===== src/rtl/chip8_pkg.sv =====
// Shared CHIP-8 display geometry, blitter state encoding and VRAM address packing.
// Latency: n/a. Backpressure: n/a.
package chip8_pkg;

    localparam int DISP_W     = 64;
    localparam int DISP_H     = 32;
    localparam int VRAM_DEPTH = 256;

    typedef enum logic [2:0] {
        ST_IDLE,
        ST_FETCH,
        ST_RD_L,
        ST_WR_L,
        ST_RD_R,
        ST_WR_R,
        ST_CLEAR,
        ST_DONE
    } blit_state_t;

    // One byte holds eight horizontal pixels; rows are 8 bytes wide.
    function automatic logic [15:0] vram_addr_pack(input logic [4:0] y_row, input logic [2:0] xbyte);
        return {8'h00, y_row, xbyte};
    endfunction

endpackage


===== src/rtl/sprite_aligner.sv =====
// Sprite aligner: mirrors a sprite byte into VRAM bit order and shifts it to its pixel offset.
// Latency: combinational.
// Backpressure: none.
module sprite_aligner (
    input  logic [7:0] spr_dat,
    input  logic [2:0] shift,
    output logic [7:0] mask_l,
    output logic [7:0] mask_r
);

    logic [7:0]  rev;
    logic [15:0] shifted;

    always_comb begin
        rev = '0;
        for (int i = 0; i < 8; i++) begin
            rev[i] = spr_dat[7-i];
        end
        shifted = {8'h00, rev} << shift;
        mask_l  = shifted[7:0];
        mask_r  = shifted[15:8];
    end

endmodule


===== src/rtl/sprite_blitter.sv =====
// Sprite blitter: DXYN XOR draw with collision and 00E0 clear on VRAM port A (SPRITE_WRAP_EN: edge wrap).
// Latency: 7 cycles/row aligned, 11 unaligned, clear 257; done_out one cycle after the last write.
// Backpressure: none; start pulses are accepted only in IDLE and ignored while busy.
module sprite_blitter
    import chip8_pkg::*;
#(
    parameter int MEM_LAT = 2,
    parameter int MEM_AW  = 12
) (
    input  logic              clk_in,
    input  logic              rst_in,
    input  logic              draw_start_in,
    input  logic              clear_start_in,
    input  logic [7:0]        x_in,
    input  logic [7:0]        y_in,
    input  logic [3:0]        n_in,
    input  logic [MEM_AW-1:0] sprite_addr_in,
    output logic [MEM_AW-1:0] mem_addr_out,
    input  logic [7:0]        mem_data_in,
    output logic [15:0]       vram_addr_out,
    input  logic [7:0]        vram_data_in,
    output logic [7:0]        vram_data_out,
    output logic              vram_we_out,
    output logic              busy_out,
    output logic              done_out,
    output logic              collision_out
);

    localparam logic [7:0] LAT_LAST = 8'(MEM_LAT);

    blit_state_t       state_q, state_nxt;
    logic [7:0]        cnt_q;
    logic [3:0]        row_q, n_q;
    logic [5:0]        x_q;
    logic [4:0]        y_q;
    logic [MEM_AW-1:0] base_q;
    logic [7:0]        spr_q, old_q;
    logic              coll_acc_q, coll_q;

    logic [7:0] mask_l, mask_r, wr_mask;
    logic [5:0] y_sum;
    logic [4:0] y_row;
    logic [2:0] xb_l, xb_r;
    logic       lat_hit, need_r, row_last, wr_state, hit, coll_fin;
    logic       unused_bits;

    sprite_aligner u_aligner (
        .spr_dat (spr_q),
        .shift   (x_q[2:0]),
        .mask_l  (mask_l),
        .mask_r  (mask_r)
    );

    assign unused_bits = ^{x_in[7:6], y_in[7:5], y_sum[5]};

    assign y_sum    = {1'b0, y_q} + {2'b00, row_q};
    assign y_row    = y_sum[4:0];
    assign xb_l     = x_q[5:3];
    assign xb_r     = xb_l + 3'd1;
    assign lat_hit  = (cnt_q == LAT_LAST);
    assign wr_state = (state_q == ST_WR_L) || (state_q == ST_WR_R);
    assign wr_mask  = (state_q == ST_WR_R) ? mask_r : mask_l;
    assign hit      = |(old_q & wr_mask);
    assign coll_fin = wr_state ? (coll_acc_q | hit) : 1'b0;

`ifdef SPRITE_WRAP_EN
    assign need_r   = (x_q[2:0] != 3'd0);
    assign row_last = (({1'b0, row_q} + 5'd1) == {1'b0, n_q});
`else
    // Right byte would fall off screen at xbyte 7; rows stop at the bottom edge.
    assign need_r   = (x_q[2:0] != 3'd0) && (xb_l != 3'd7);
    assign row_last = (({1'b0, row_q} + 5'd1) == {1'b0, n_q}) || (y_sum >= 6'(DISP_H - 1));
`endif

    always_comb begin
        state_nxt     = state_q;
        mem_addr_out  = '0;
        vram_addr_out = '0;
        vram_data_out = '0;
        vram_we_out   = 1'b0;
        case (state_q)
            ST_IDLE: begin
                if (clear_start_in) begin
                    state_nxt = ST_CLEAR;
                end else if (draw_start_in) begin
                    state_nxt = (n_in == 4'd0) ? ST_DONE : ST_FETCH;
                end
            end
            ST_FETCH: begin
                mem_addr_out = base_q + MEM_AW'(row_q);
                if (lat_hit) state_nxt = ST_RD_L;
            end
            ST_RD_L: begin
                vram_addr_out = vram_addr_pack(y_row, xb_l);
                if (lat_hit) state_nxt = ST_WR_L;
            end
            ST_WR_L: begin
                vram_addr_out = vram_addr_pack(y_row, xb_l);
                vram_data_out = old_q ^ mask_l;
                vram_we_out   = 1'b1;
                if (need_r)        state_nxt = ST_RD_R;
                else if (row_last) state_nxt = ST_DONE;
                else               state_nxt = ST_FETCH;
            end
            ST_RD_R: begin
                vram_addr_out = vram_addr_pack(y_row, xb_r);
                if (lat_hit) state_nxt = ST_WR_R;
            end
            ST_WR_R: begin
                vram_addr_out = vram_addr_pack(y_row, xb_r);
                vram_data_out = old_q ^ mask_r;
                vram_we_out   = 1'b1;
                state_nxt     = row_last ? ST_DONE : ST_FETCH;
            end
            ST_CLEAR: begin
                vram_addr_out = {8'h00, cnt_q};
                vram_we_out   = 1'b1;
                if (cnt_q == 8'(VRAM_DEPTH - 1)) state_nxt = ST_DONE;
            end
            ST_DONE: begin
                state_nxt = ST_IDLE;
            end
            default: begin
                state_nxt = ST_IDLE;
            end
        endcase
    end

    assign busy_out      = (state_q != ST_IDLE);
    assign done_out      = (state_q == ST_DONE);
    assign collision_out = coll_q;

    always_ff @(posedge clk_in or negedge rst_in) begin
        if (!rst_in) begin
            state_q    <= ST_IDLE;
            cnt_q      <= '0;
            row_q      <= '0;
            n_q        <= '0;
            x_q        <= '0;
            y_q        <= '0;
            base_q     <= '0;
            spr_q      <= '0;
            old_q      <= '0;
            coll_acc_q <= 1'b0;
            coll_q     <= 1'b0;
        end else begin
            state_q <= state_nxt;
            // Shared phase counter: memory wait slots, and the address during clear.
            cnt_q   <= (state_nxt != state_q) ? 8'd0 : cnt_q + 8'd1;
            if (state_q == ST_IDLE) begin
                coll_acc_q <= 1'b0;
                row_q      <= '0;
                if (draw_start_in && !clear_start_in) begin
                    x_q    <= x_in[5:0];
                    y_q    <= y_in[4:0];
                    n_q    <= n_in;
                    base_q <= sprite_addr_in;
                end
            end
            if (state_q == ST_FETCH && lat_hit) spr_q <= mem_data_in;
            if ((state_q == ST_RD_L || state_q == ST_RD_R) && lat_hit) old_q <= vram_data_in;
            if (wr_state) coll_acc_q <= coll_acc_q | hit;
            if (wr_state && state_nxt == ST_FETCH) row_q <= row_q + 4'd1;
            if (state_nxt == ST_DONE && state_q != ST_DONE) coll_q <= coll_fin;
        end
    end

endmodule

===== config.mk =====
export PLATFORM = ihp-sg13g2
export DESIGN_NAME = sprite_blitter
export DESIGN_NICKNAME = d
export VERILOG_FILES = /design/src/rtl/chip8_pkg.sv /design/src/rtl/sprite_aligner.sv /design/src/rtl/sprite_blitter.sv
export SDC_FILE = /design/constraint.sdc
export NUM_CORES = 1
export LEC_CHECK = 0
export BUFFER_PORTS_ARGS = -buffer_cell sg13g2_buf_1
export CORE_MARGIN = 18
export CORE_UTILIZATION = 49
export DETAILED_ROUTE_END_ITERATION = 10
export HOLD_SLACK_MARGIN = 0.02
export PLACE_DENSITY = 0.73
export SETUP_SLACK_MARGIN = 0.15
export SLEW_MARGIN = 10
export SYNTH_ARGS = -nofsm -noshare
export SYNTH_HDL_FRONTEND = slang
export SYNTH_SLANG_ARGS = --single-unit

===== constraint.sdc =====
create_clock -name clk_in -period 1.98 [get_ports clk_in]
set_clock_uncertainty 0.1 [all_clocks]
set_input_delay 0.198 -clock clk_in [delete_from_list [all_inputs] [get_ports clk_in]]
set_output_delay 0.198 -clock clk_in [all_outputs]
set_load 0.02 [all_outputs]

Word level (Yosys, flattened, before mapping)
Index checks and enable logic that the tools add are counted.

operators by class
  add/sub/neg operators = 6
  $lt $le $gt $ge = 1
  equal/unequal tests = 15
  shifts and indexed selects = 1
  mux-type cells = 21
  bitwise gates (word level) = 4
  reductions and logical operators = 21

operators with widths
  kind                 number
  $mux 3               9
  $pmux 3 s8           1
  $pmux 8 s3           1
  $mux 8               2
  $pmux 8 s2           1
  $shl 8x3->16         1
  $xor 8x8->8          2
  $eq 3x3->1 const B   5
  $add 12x4->12        1
  $mux 12              1
  $add 8x1->8 const B  1
  $and 8x8->8          1
  $eq 8x2->1 const B   1
  $eq 8x8->1 const B   1
  $mux 4               2
  $reduce_or 8->1      1
  $add 5x4->6          1
  $eq 3x1->1 const B   2
  $eq 3x2->1 const B   2
  $ge 6x5->1 const B   1
  $logic_and 1x1->1    6
  $ne 3x3->1 const B   2
  $reduce_bool 3->1    2
  $add 4x1->5 const B  1
  14 further kinds     21

word-level totals
  register bits after elaboration = 60
  input port bits = 52
  output and inout port bits = 40
  logic and storage cells = 80

Depth between registers and ports, before layout
Gate-level depths: netlist of the first run.

  depth in word-level cells = 9
  mapped depth = 11
  mapped depth without buffers = 8

By module
From an unflattened synthesis of the first run, not the netlist that was laid out.

second synthesis, totals
  cells, all modules = 512
  area total of the unflattened synthesis = 7870.0 sq um

by module, submodules not included
  module          instances  cells each  area each (sq um)  sequential area each (sq um)
  sprite_blitter  1          457         7158.9             2939.3
  sprite_aligner  1          55          711.1              0.0

Worst setup path after synthesis of the first run
No wires, ideal clock.

  path kind = reg-to-output
  start point = register row_q[0]
  end point = output mem_addr_out[11]
  arrival = 1345 ps
  required time = 1682 ps
  setup slack = 337 ps
  cell stages (with the launch flop) = 12
  path buffers = 3
  path through = dfrbpq_1 buf_8 buf_8 and3_1 a221oi_1 o21ai_1 a21o_1 buf_2 and4_1 nand3_1 xor2_1 nor2_1

between the ends
  word-level cells in the longest chain between the ends = 2

ends and longest elaborated chain
  what                    RTL line               text
  start, declared         sprite_blitter.sv:33   logic [3:0] row_q, n_q;
  start signal, assigned  sprite_blitter.sv:163  if (wr_state && state_nxt == ST_FETCH) row_q <= row_q + 4'd1;
  $add 12x4->12           sprite_blitter.sv:90   mem_addr_out = base_q + MEM_AW'(row_q);
  $mux 12                 sprite_blitter.sv:81   case (state_q)
  end, declared           sprite_blitter.sv:18   output logic [MEM_AW-1:0] mem_addr_out,

Every way passes these cells.

Worst setup path after layout of the first run
  start point = register row_q[0]
  end point = output mem_addr_out[10]

The elaborated chain is that of the path after synthesis.

==> metrics, run 1 <==
status=complete, but fails checks; failing checks=fanout limit, setup timing; relative slew slack=89.7%; TritonCTS clock tree=built; fin crit period=2.05 ns; critical path peak fanout=3; H-tree levels=4; initial antenna violation count=0; main combinational cell family by area after synthesis=simple AND/OR/NAND/NOR gates; Yosys warnings=1; Hold Path Class=input port to asynchronous set/reset pin; max-fanout violation count=1; switching power=1.86 mW; Slew Viols, Final=0; most used cell, CP=buf_2; multiplexer share of the synthesized area=15.7%; die width=156 µm; fmax=487 MHz; core box area=14000 µm²; global route total overflow=0; total via count in the routed design=3559; placer congestion estimate=0.565; Worst path slowest cell=and4_2; Compound-Gate Fraction of Synth Area=9.33%; kind of critical path=flop to output pin; prevailing post-synth register cell=dfrbpq_1; starting density of the core=50.3%; required time worst endpoint=1.68 ns; Final Worst Setup Slack=-0.0723 ns; global router's overall resource usage=8.78%; largest net degree at the start of global routing=17; drt wl/cell=26.0 µm; drt first pass iters=4; fin nets=643; Synth area leaders=dfrbpq_1 42%, mux2_1 16%, nor2_1 4.5%; Leak=381 nW; Commonest cells post-synth=61 x mux2_1, 60 x dfrbpq_1, 44 x nor2_1; XOR/XNOR share of the synthesized area=8.45%; global-route wire length before repair=24000 µm; clock buffer depth=2; actual slew at the worst max-slew pin=0.257 ns; count of different cell masters after synthesis=36; post-synth top area cell=dfrbpq_1; Root Buffer Master=buf_4; Die Ht=156 µm; Worst-Skew Late Latency=0.33 ns; RSZ-0062 raised after global routing=yes; tap cells=0; n_diodes=0; Layout fillers=677; Sw Ratio=30.9%; DP Area=7480 µm²; sequential share of power=45.6%; Post-DP HPWL=10900 µm; multi-input logic area=3630 µm²; Syn Inst Count=418; Final Util=64.6%; # rows=31; CP startpoint kind=flop; Final Power=6.03 mW; total of max-cap violations=0; Arr. time, crit path=1.75 ns; crit end category=output pin; I/O Buffers=78; final instance area=9050 µm²; period utilization=104%; CTS sink count=60; Iter 0 DRT Violations=253; clock-pin slew on the worst setup and hold paths=0.03 ns; Worst path max stage delay=0.21 ns; CTS Buf Count=17; top-count cell post-synth=mux2_1; crit path cell chain=buf_8 -> and3_1 -> a221oi_1 -> o21ai_1 -> a21o_1 -> and4_2 -> buf_2 -> nand2_2 -> xor2_1 -> nor2_1 -> buf_2; Layout area overhead=28.5%; VDD IR max=9720 µV; Seq cells post-synth=60; Synth Area per Inst=16.8 µm²; simple-gate share of the synthesized area=17.2%; clock share of power=16.2%; die area=24300 µm²; pwr/cell area=666 nW/µm²; Seq. cell area=2960 µm²; Post-DRT Antenna Nets=0; # IOs=92; final setup violation count=5; Internal=4.16 mW; Seq/Total Area, Yosys=41.8%; Routed WL=15400 µm; DRC viols=0; Netlist Area Pre-Place=7040 µm²; final hold violations=0; Comb power frac=38.3%; via count of the first global-routing pass=3654; vias per cell=6.00; share of cells above drive strength 1=14.0%; Yosys top cell area share=41.8%
worst paths after layout:
kind / startpoint / end / slack [ns] / cells past startpoint
setup / recovery: row_q[0]$_DFFE_PN0P_ / mem_addr_out[10] / -0.07 / 11
hold reg to reg: collision_out$_DFFE_PN0P_ / collision_out$_DFFE_PN0P_ / 0.22 / 1
hold / removal: rst_in / spr_q[2]$_DFFE_PN0P_ / 0.03 / 1
max in group asynchronous: rst_in / y_q[1]$_DFFE_PN0P_ / 1.21 / 3
setup reg to reg: row_q[0]$_DFFE_PN0P_ / collision_out$_DFFE_PN0P_ / 0.23 / 11
min in group clk_in: draw_start_in / state_q[0]$_DFF_PN0_ / 0.20 / 5
area by class of cell:
class | instances | area share, %
Clock inverter | 4 | 0.241
Timing Repair Buffer | 181 | 20.7
Inverter | 19 | 1.28
Sequential cell | 60 | 32.7
Tie cell | 8 | 0.642
Multi-Input combinational cell | 304 | 40.1
Clock buffer | 17 | 4.33
per-stage QoR:
step	hold slack [ns]	TNS [ns]	cells	setup WS, ns
after detailed placement	0.209	0	501	0.206
final	0.0297	-0.121	593	-0.0723
after global routing	0.0233	-0.978	593	-0.197
after floorplan	0.191	0	425	0.337
after CTS	0.0248	-0.0152	575	-0.00812
after global placement	0.209	0	501	0.274
layer usage:
| layer | routed length, µm | share of wire [%] | vias to the layer above | global-route usage, % |
|---|---|---|---|---|
| Metal5 | 4 | 0.026 | - | 0 |
| Metal4 | 834 | 5.4 | 2 | 0.473 |
| Metal1 | - | - | 1806 | - |
| Metal2 | 8240 | 54 | 1609 | 22.7 |
| Metal3 | 6310 | 41 | 142 | 13.1 |
what timing repair did:
item                       CTS  global route
hold buffers                43             0
pin swaps                    6            14
hold endpoints to repair    43             0
resized for setup           32            31
setup buffers               10            18
setup endpoints to repair   17            22
power groups by stage:
stage | sequential [mW] | clock [mW] | combinational, mW
after detailed placement | 2.75 | 0 | 1.97
after global placement | 2.73 | 0 | 1.91
after global routing | 2.81 | 1.04 | 2.54
after CTS | 2.74 | 0.985 | 2.11
final | 2.75 | 0.974 | 2.31
after floorplan | 2.59 | 0 | 1.72
logic make-up (layout without fill, tap and decap cells):
family | Yosys count | count (layout)
simple gates | 139 | 139
compound gates | 63 | 63
mux | 61 | 61
flops | 60 | 60
buf+inv | 53 | 221
xor+xnor | 41 | 41
other cells | 1 | 8
sequential cells by signal (all words and copies together), names as in the netlist:
signal         count
base_q            12
cnt_q              8
old_q              8
spr_q              8
x_q                6
y_q                5
n_q                4
row_q              4
state_q            3
coll_acc_q         1
collision_out      1
layout by cell type (no fill, tap or decap), types with 2 or more instances in the layout:
cell type,synthesis,final
nand3b_1,3,3
and3_1,5,5
or2_1,3,3
xor2_1,21,21
a21oi_1,19,16
xnor2_1,20,20
a22oi_1,10,10
nor4_1,3,2
inv_4,2,2
inv_1,17,20
buf_8,6,23
nand2b_1,4,4
nor4_2,1,2
nand2_2,0,5
or3_1,3,3
mux2_1,61,61
o21ai_1,19,19
nor2_2,4,6
buf_4,7,3
tielo,1,8
nand4_1,5,5
buf_2,6,21
dfrbpq_1,60,50
a21oi_2,1,4
nor3_1,3,3
nor2_1,44,42
a221oi_1,5,5
nand3_1,14,14
dlygate4sd3_1,0,43
and2_1,7,6
dfrbpq_2,0,10
nand2_1,34,29
a21o_1,8,8
buf_1,15,108
critical path: cells and delay by family (launching register included):
kind                      cells  cell delay, ns
AOI/OAI and AO/OA             3            0.38
DFF                           1            0.20
buffers and inverters         3            0.29
xor gates and xnor gates      1            0.11
and+or+nand+nor               4            0.45
No activity file was read; power rests on OpenSTA's default activity.
==> run 2, diff against run 1 <==
Settings changed: CAP_MARGIN set to 20, PLACE_DENSITY 0.73 to 0.84.
Clock period 1.98 ns to 2.6 ns, I/O delays scaled along.
==> metrics, run 2 (synthesized netlist as in run 1, its figures left out) <==
Fin Setup TNS=0 ns (+0.121 ns); starting density of the core=50.3% (unchanged); status=complete, but fails checks; actual slew at the worst max-slew pin=0.442 ns (+0.185 ns); period utilization=85.3%; die width=156 µm (unchanged); fin nets=605 (-5.9%); core box area=14000 µm² (unchanged); CTS sink count=60 (unchanged); initial antenna violation count=0 (unchanged); placer congestion estimate=0.561 (-0.66%); crit end category=output pin; share of cells above drive strength 1=5.41% (-8.6 points); via count of the first global-routing pass=3345 (-8.5%); kind of critical path=flop to output pin; GR Layer Usage Metal4=0.227% (-0.25 points); total via count in the routed design=3363 (-5.5%); Arr. time, crit path=1.86 ns (+0.11 ns); Post-DP HPWL=10900 µm (about the same); crit path cell chain=buf_2 -> a221oi_1 -> o21ai_1 -> a21o_1 -> and4_1 -> nand3_1 -> xor2_1 -> nor2_1 -> buf_1; pwr/cell area=516 nW/µm² (-23%); I/O Buffers=78 (unchanged); Worst path slowest cell=dfrbpq_1; max-fanout violation count=1 (unchanged); CP startpoint kind=flop; global router's overall resource usage=8.12% (-0.66 points); Metal3 Use GR=12.2% (-0.87 points); final instance area=8480 µm² (-6.2%); global-route wire length before repair=22200 µm (-7.3%); relative slew slack=82.4% (-7.4 points); RSZ-0062 raised after global routing=no; vias per cell=6.06 (+0.96%); required time worst endpoint=2.24 ns (+0.56 ns); fin crit period=2.22 ns; Final Power=4.37 mW (-27%); Setup WS pre-CTS=0.664 ns (+0.459 ns); GRT busiest layer=Metal2; Final Worst Setup Slack=0.381 ns (+0.453 ns); Layout fillers=692 (+2.2%); Slew Viols, Final=0 (unchanged); Hold Path Class=input port to flop; die area=24300 µm² (unchanged); Post-DRT Antenna Nets=0 (unchanged); VDD IR max=6060 µV (-38%); Layout area overhead=20.5%; commonest non-fill, non-tap cells in the layout=103 x buf_1, 61 x mux2_1, 60 x dfrbpq_1; failing checks=fanout limit; non-filler cells, final=555 (-6.4%); n_diodes=0 (unchanged); final hold slack=0.0460 ns (+0.0163 ns); final setup violation count=0 (-5); Routed WL=14400 µm (-6.3%); final hold violations=0 (unchanged); DP Area=7450 µm² (-0.51%); commonest non-fill, non-tap cell in the layout=buf_1; total of max-cap violations=0 (unchanged); Biggest register=base_q; Worst-Skew Late Latency=0.33 ns (about the same); fmax=451 MHz; TritonCTS clock tree=built; # rows=31 (unchanged); tap cells=0 (unchanged); CTS Buf Count=17 (unchanged); Leak=408 nW (+6.9%); clock-pin slew on the worst setup and hold paths=0.03 ns (about the same); largest net degree at the start of global routing=17 (unchanged); clock buffer depth=2 (unchanged); DRC viols=0 (unchanged); Metal2 Track Usage GR=21.1% (-1.6 points); drt wl/cell=26.0 µm (about the same); global route total overflow=0 (unchanged); post-CTS setup buffer count=0 (-10); critical path peak fanout=8 (+5); Final Util=60.6% (-4.0 points); H-tree levels=4 (unchanged); Die Ht=156 µm (unchanged); drt first pass iters=4 (unchanged); Iter 0 DRT Violations=236 (-6.7%); Root Buffer Master=buf_4; Worst path max stage delay=0.23 ns (+0.02 ns); max reg flops=12 (unchanged); # placed instances=496 (-1.0%); # IOs=92 (unchanged)
[run 2: cell types whose count changed in the layout (fill, tap and decap cells not counted), moves of 5 or more]
cell	delta
dfrbpq_2	-10
nand2_1	+5
dlygate4sd3_1	-5
buf_8	-7
buf_2	-19
nand2_2	-5
dfrbpq_1	+10
buf_1	-5
[run 2: power breakdown]
group	total, mW	switching [mW]	internal, mW
Sequential	2.07	0.277	1.80
Combinational	1.57	0.814	0.753
Clock	0.733	0.266	0.467
[run 2: per-layer routing]
metal | share of wire [%] | wire, µm | up-vias
Metal1 | - | - | 1731
Metal5 | 0 | 0 | -
Metal3 | 43 | 6170 | 102
Metal2 | 53 | 7710 | 1530
Metal4 | 3.7 | 534 | 0
[run 2: critical path, delay by kind of cell, from the launching register on]
family          cells  cell delay, ns
simple gates        3            0.42
flops               1            0.23
xor+xnor            1            0.12
compound gates      3            0.45
buf+inv             2            0.30
[run 2: area by class of cell]
cell class	count	area, µm²	area share (%)
clock buffers	17	392	4.62
clock inverters	4	21.8	0.257
inverters	19	114	1.35
multi-input cells	304	3570	42.1
flip-flops and latches	60	2940	34.6
tie cells	8	58.1	0.684
repair buffers	143	1390	16.3
[run 2: repair_timing]
item	in CTS	in global routing
hold buffers	35	3
resized for setup	0	2
endpoints found under the setup margin	0	2
endpoints found under the hold margin	35	3
[run 2: path summary, 6_finish.rpt]
check	startpoint	to	slack (ns)	depth (start not counted)
worst max-delay path	row_q[2]$_DFFE_PN0P_	mem_addr_out[11]	0.38	9
worst min-delay path	x_in[4]	x_q[4]$_DFFE_PN0P_	0.05	2
worst max register to register	row_q[0]$_DFFE_PN0P_	collision_out$_DFFE_PN0P_	0.65	10
min in group asynchronous	rst_in	x_q[0]$_DFFE_PN0P_	0.23	2
max in group asynchronous	rst_in	row_q[2]$_DFFE_PN0P_	1.73	4
worst min register to register	collision_out$_DFFE_PN0P_	collision_out$_DFFE_PN0P_	0.22	1
==> run 3, diff against run 2 <==
Settings changed: BUFFER_PORTS_ARGS -buffer_cell sg13g2_buf_1 to -buffer_cell sg13g2_buf_4.
==> metrics, run 3 (synthesized netlist as in run 1, its figures left out) <==
status=complete, but fails checks; failing checks=fanout limit; die area=24300 µm² (unchanged); multi-input logic area=3570 µm² (unchanged); Critical path origin=row_q[0]$_DFFE_PN0P_; DRC viols=0 (unchanged); Post-DP HPWL=10800 µm (-0.35%); Slew Viols, Final=0 (unchanged); total via count in the routed design=3373 (+0.30%); Final Util=65.2% (+4.6 points); commonest non-fill, non-tap cells in the layout=79 x buf_4, 61 x mux2_1, 60 x dfrbpq_1; Biggest register=base_q; # placed instances=496 (unchanged); relative slew slack=83.5% (+1.2 points); Leak=393 nW (-3.7%); initial antenna violation count=0 (unchanged); CTS sink count=60 (unchanged); drt first pass iters=4 (unchanged); I/O Buffers=78 (unchanged); largest net degree at the start of global routing=17 (unchanged); period utilization=89.8% (+4.5 points); share of cells above drive strength 1=19.1% (+14 points); Routed WL=14500 µm (+0.80%); Worst-Skew Late Latency=0.33 ns (about the same); Fin Setup TNS=0 ns (unchanged); fin nets=610 (+0.83%); crit path to=mem_addr_out[11]; VDD IR max=5790 µV (-4.6%); Root Buffer Master=buf_4; Setup WS pre-CTS=0.667 ns (+0.00224 ns); # IOs=92 (unchanged); global-route wire length before repair=22900 µm (+2.7%); n_diodes=0 (unchanged); starting density of the core=50.3% (unchanged); required time worst endpoint=2.24 ns (about the same); final setup violation count=0 (unchanged); TritonCTS clock tree=built; actual slew at the worst max-slew pin=0.413 ns (-0.0292 ns); Reg2Reg Depth=5 (-5); clock-pin slew on the worst setup and hold paths=0.03 ns (about the same); final hold violations=0 (unchanged); # rows=31 (unchanged); max reg flops=12 (unchanged); die width=156 µm (unchanged); critical path peak fanout=7 (-1); Final Worst Setup Slack=0.264 ns (-0.117 ns); clock buffer depth=2 (unchanged); CTS Buf Count=17 (unchanged); Layout area overhead=29.7%; commonest non-fill, non-tap cell in the layout=buf_4; Reg2Reg Setup Slack=0.72 ns (+0.07 ns); final hold slack=0.0431 ns (-0.00289 ns); Reg-to-Reg End=base_q[0]$_DFFE_PN0P_; Post-DRT Antenna Nets=0 (unchanged); tap cells=0 (unchanged); pwr/cell area=491 nW/µm² (-4.8%); Hold Path Class=input port to flop; placer congestion estimate=0.564 (+0.46%); core box area=14000 µm² (unchanged); Die Ht=156 µm (unchanged); via count of the first global-routing pass=3523 (+5.3%); Layout fillers=624 (-9.8%); CP startpoint kind=flop; Seq. cell area=2940 µm² (unchanged); non-filler cells, final=560 (+0.90%); kind of critical path=flop to output pin; max-fanout violation count=1 (unchanged); fin crit period=2.34 ns (+0.117 ns); global route total overflow=0 (unchanged); H-tree levels=4 (unchanged); drt wl/cell=25.9 µm (-0.10%); Arr. time, crit path=1.98 ns (+0.12 ns); RSZ-0062 raised after global routing=no; crit end category=output pin; global router's overall resource usage=8.31% (+0.19 points); fmax=428 MHz (-5.0%); vias per cell=6.02 (-0.60%); total of max-cap violations=0 (unchanged); Iter 0 DRT Violations=252 (+6.8%); RR Startpoint=state_q[1]$_DFF_PN0_
run 3: per-stage QoR:
step	power [mW]	area [µm²]
after CTS	4.47	9000
final	4.48	9130
after global placement	3.63	8010
after detailed placement	3.70	8010
after global routing	4.75	9130
after floorplan	3.28	7090
run 3: worst max-delay path, stage by stage (launching register included):
cell and delay, ns:
dfrbpq_1 0.22, buf_2 0.14, a21o_1 0.13, a221oi_1 0.10
o21ai_1 0.12, a21o_1 0.19, and4_1 0.22, nand3_1 0.13
xor2_1 0.14, nor2_1 0.11, buf_4 0.14
run 3: worst min-delay path by stage:
stage / depth (start not counted) / endpoint / slack [ns] / from
6_report: 2 / n_q[3]$_DFFE_PN0P_ / 0.04 / n_in[3]
3_3_place_gp: 1 / coll_acc_q$_DFFE_PN0P_ / 0.21 / coll_acc_q$_DFFE_PN0P_
4_1_cts: 2 / n_q[2]$_DFFE_PN0P_ / 0.02 / n_in[2]
3_5_place_dp: 1 / coll_acc_q$_DFFE_PN0P_ / 0.21 / coll_acc_q$_DFFE_PN0P_
5_1_grt: 2 / n_q[3]$_DFFE_PN0P_ / 0.02 / n_in[3]
2_1_floorplan: 1 / coll_acc_q$_DFFE_PN0P_ / 0.19 / coll_acc_q$_DFFE_PN0P_
run 3: power breakdown:
group	internal, mW	switching, mW	total (mW)
registers	1.80	0.266	2.06
logic	0.871	0.818	1.69
clock network	0.467	0.260	0.727
run 3: routing by layer:
metal / routed length [µm] / GRT usage (%) / vias up
Metal4: 547 / 0.0756 / 2
Metal5: 43 / 0 / -
Metal2: 7740 / 21.2 / 1530
Metal1: - / - / 1747
Metal3: 6200 / 12.9 / 94
run 3: area by class of cell:
cell class,instances,area share [%]
Timing Repair Buffer,148,22.3
Tie cell,8,0.636
Clock inverter,4,0.238
Inverter,19,1.25
Multi-Input combinational cell,304,39.1
Clock buffer,17,4.29
Sequential cell,60,32.2
run 3: what timing repair did:
item                                   4_1_cts  5_1_grt
endpoints found under the hold margin       35       11
gates resized for setup                      0        1
setup buffers                                0        0
setup endpoints to repair                    0        1
hold buffers                                35        8
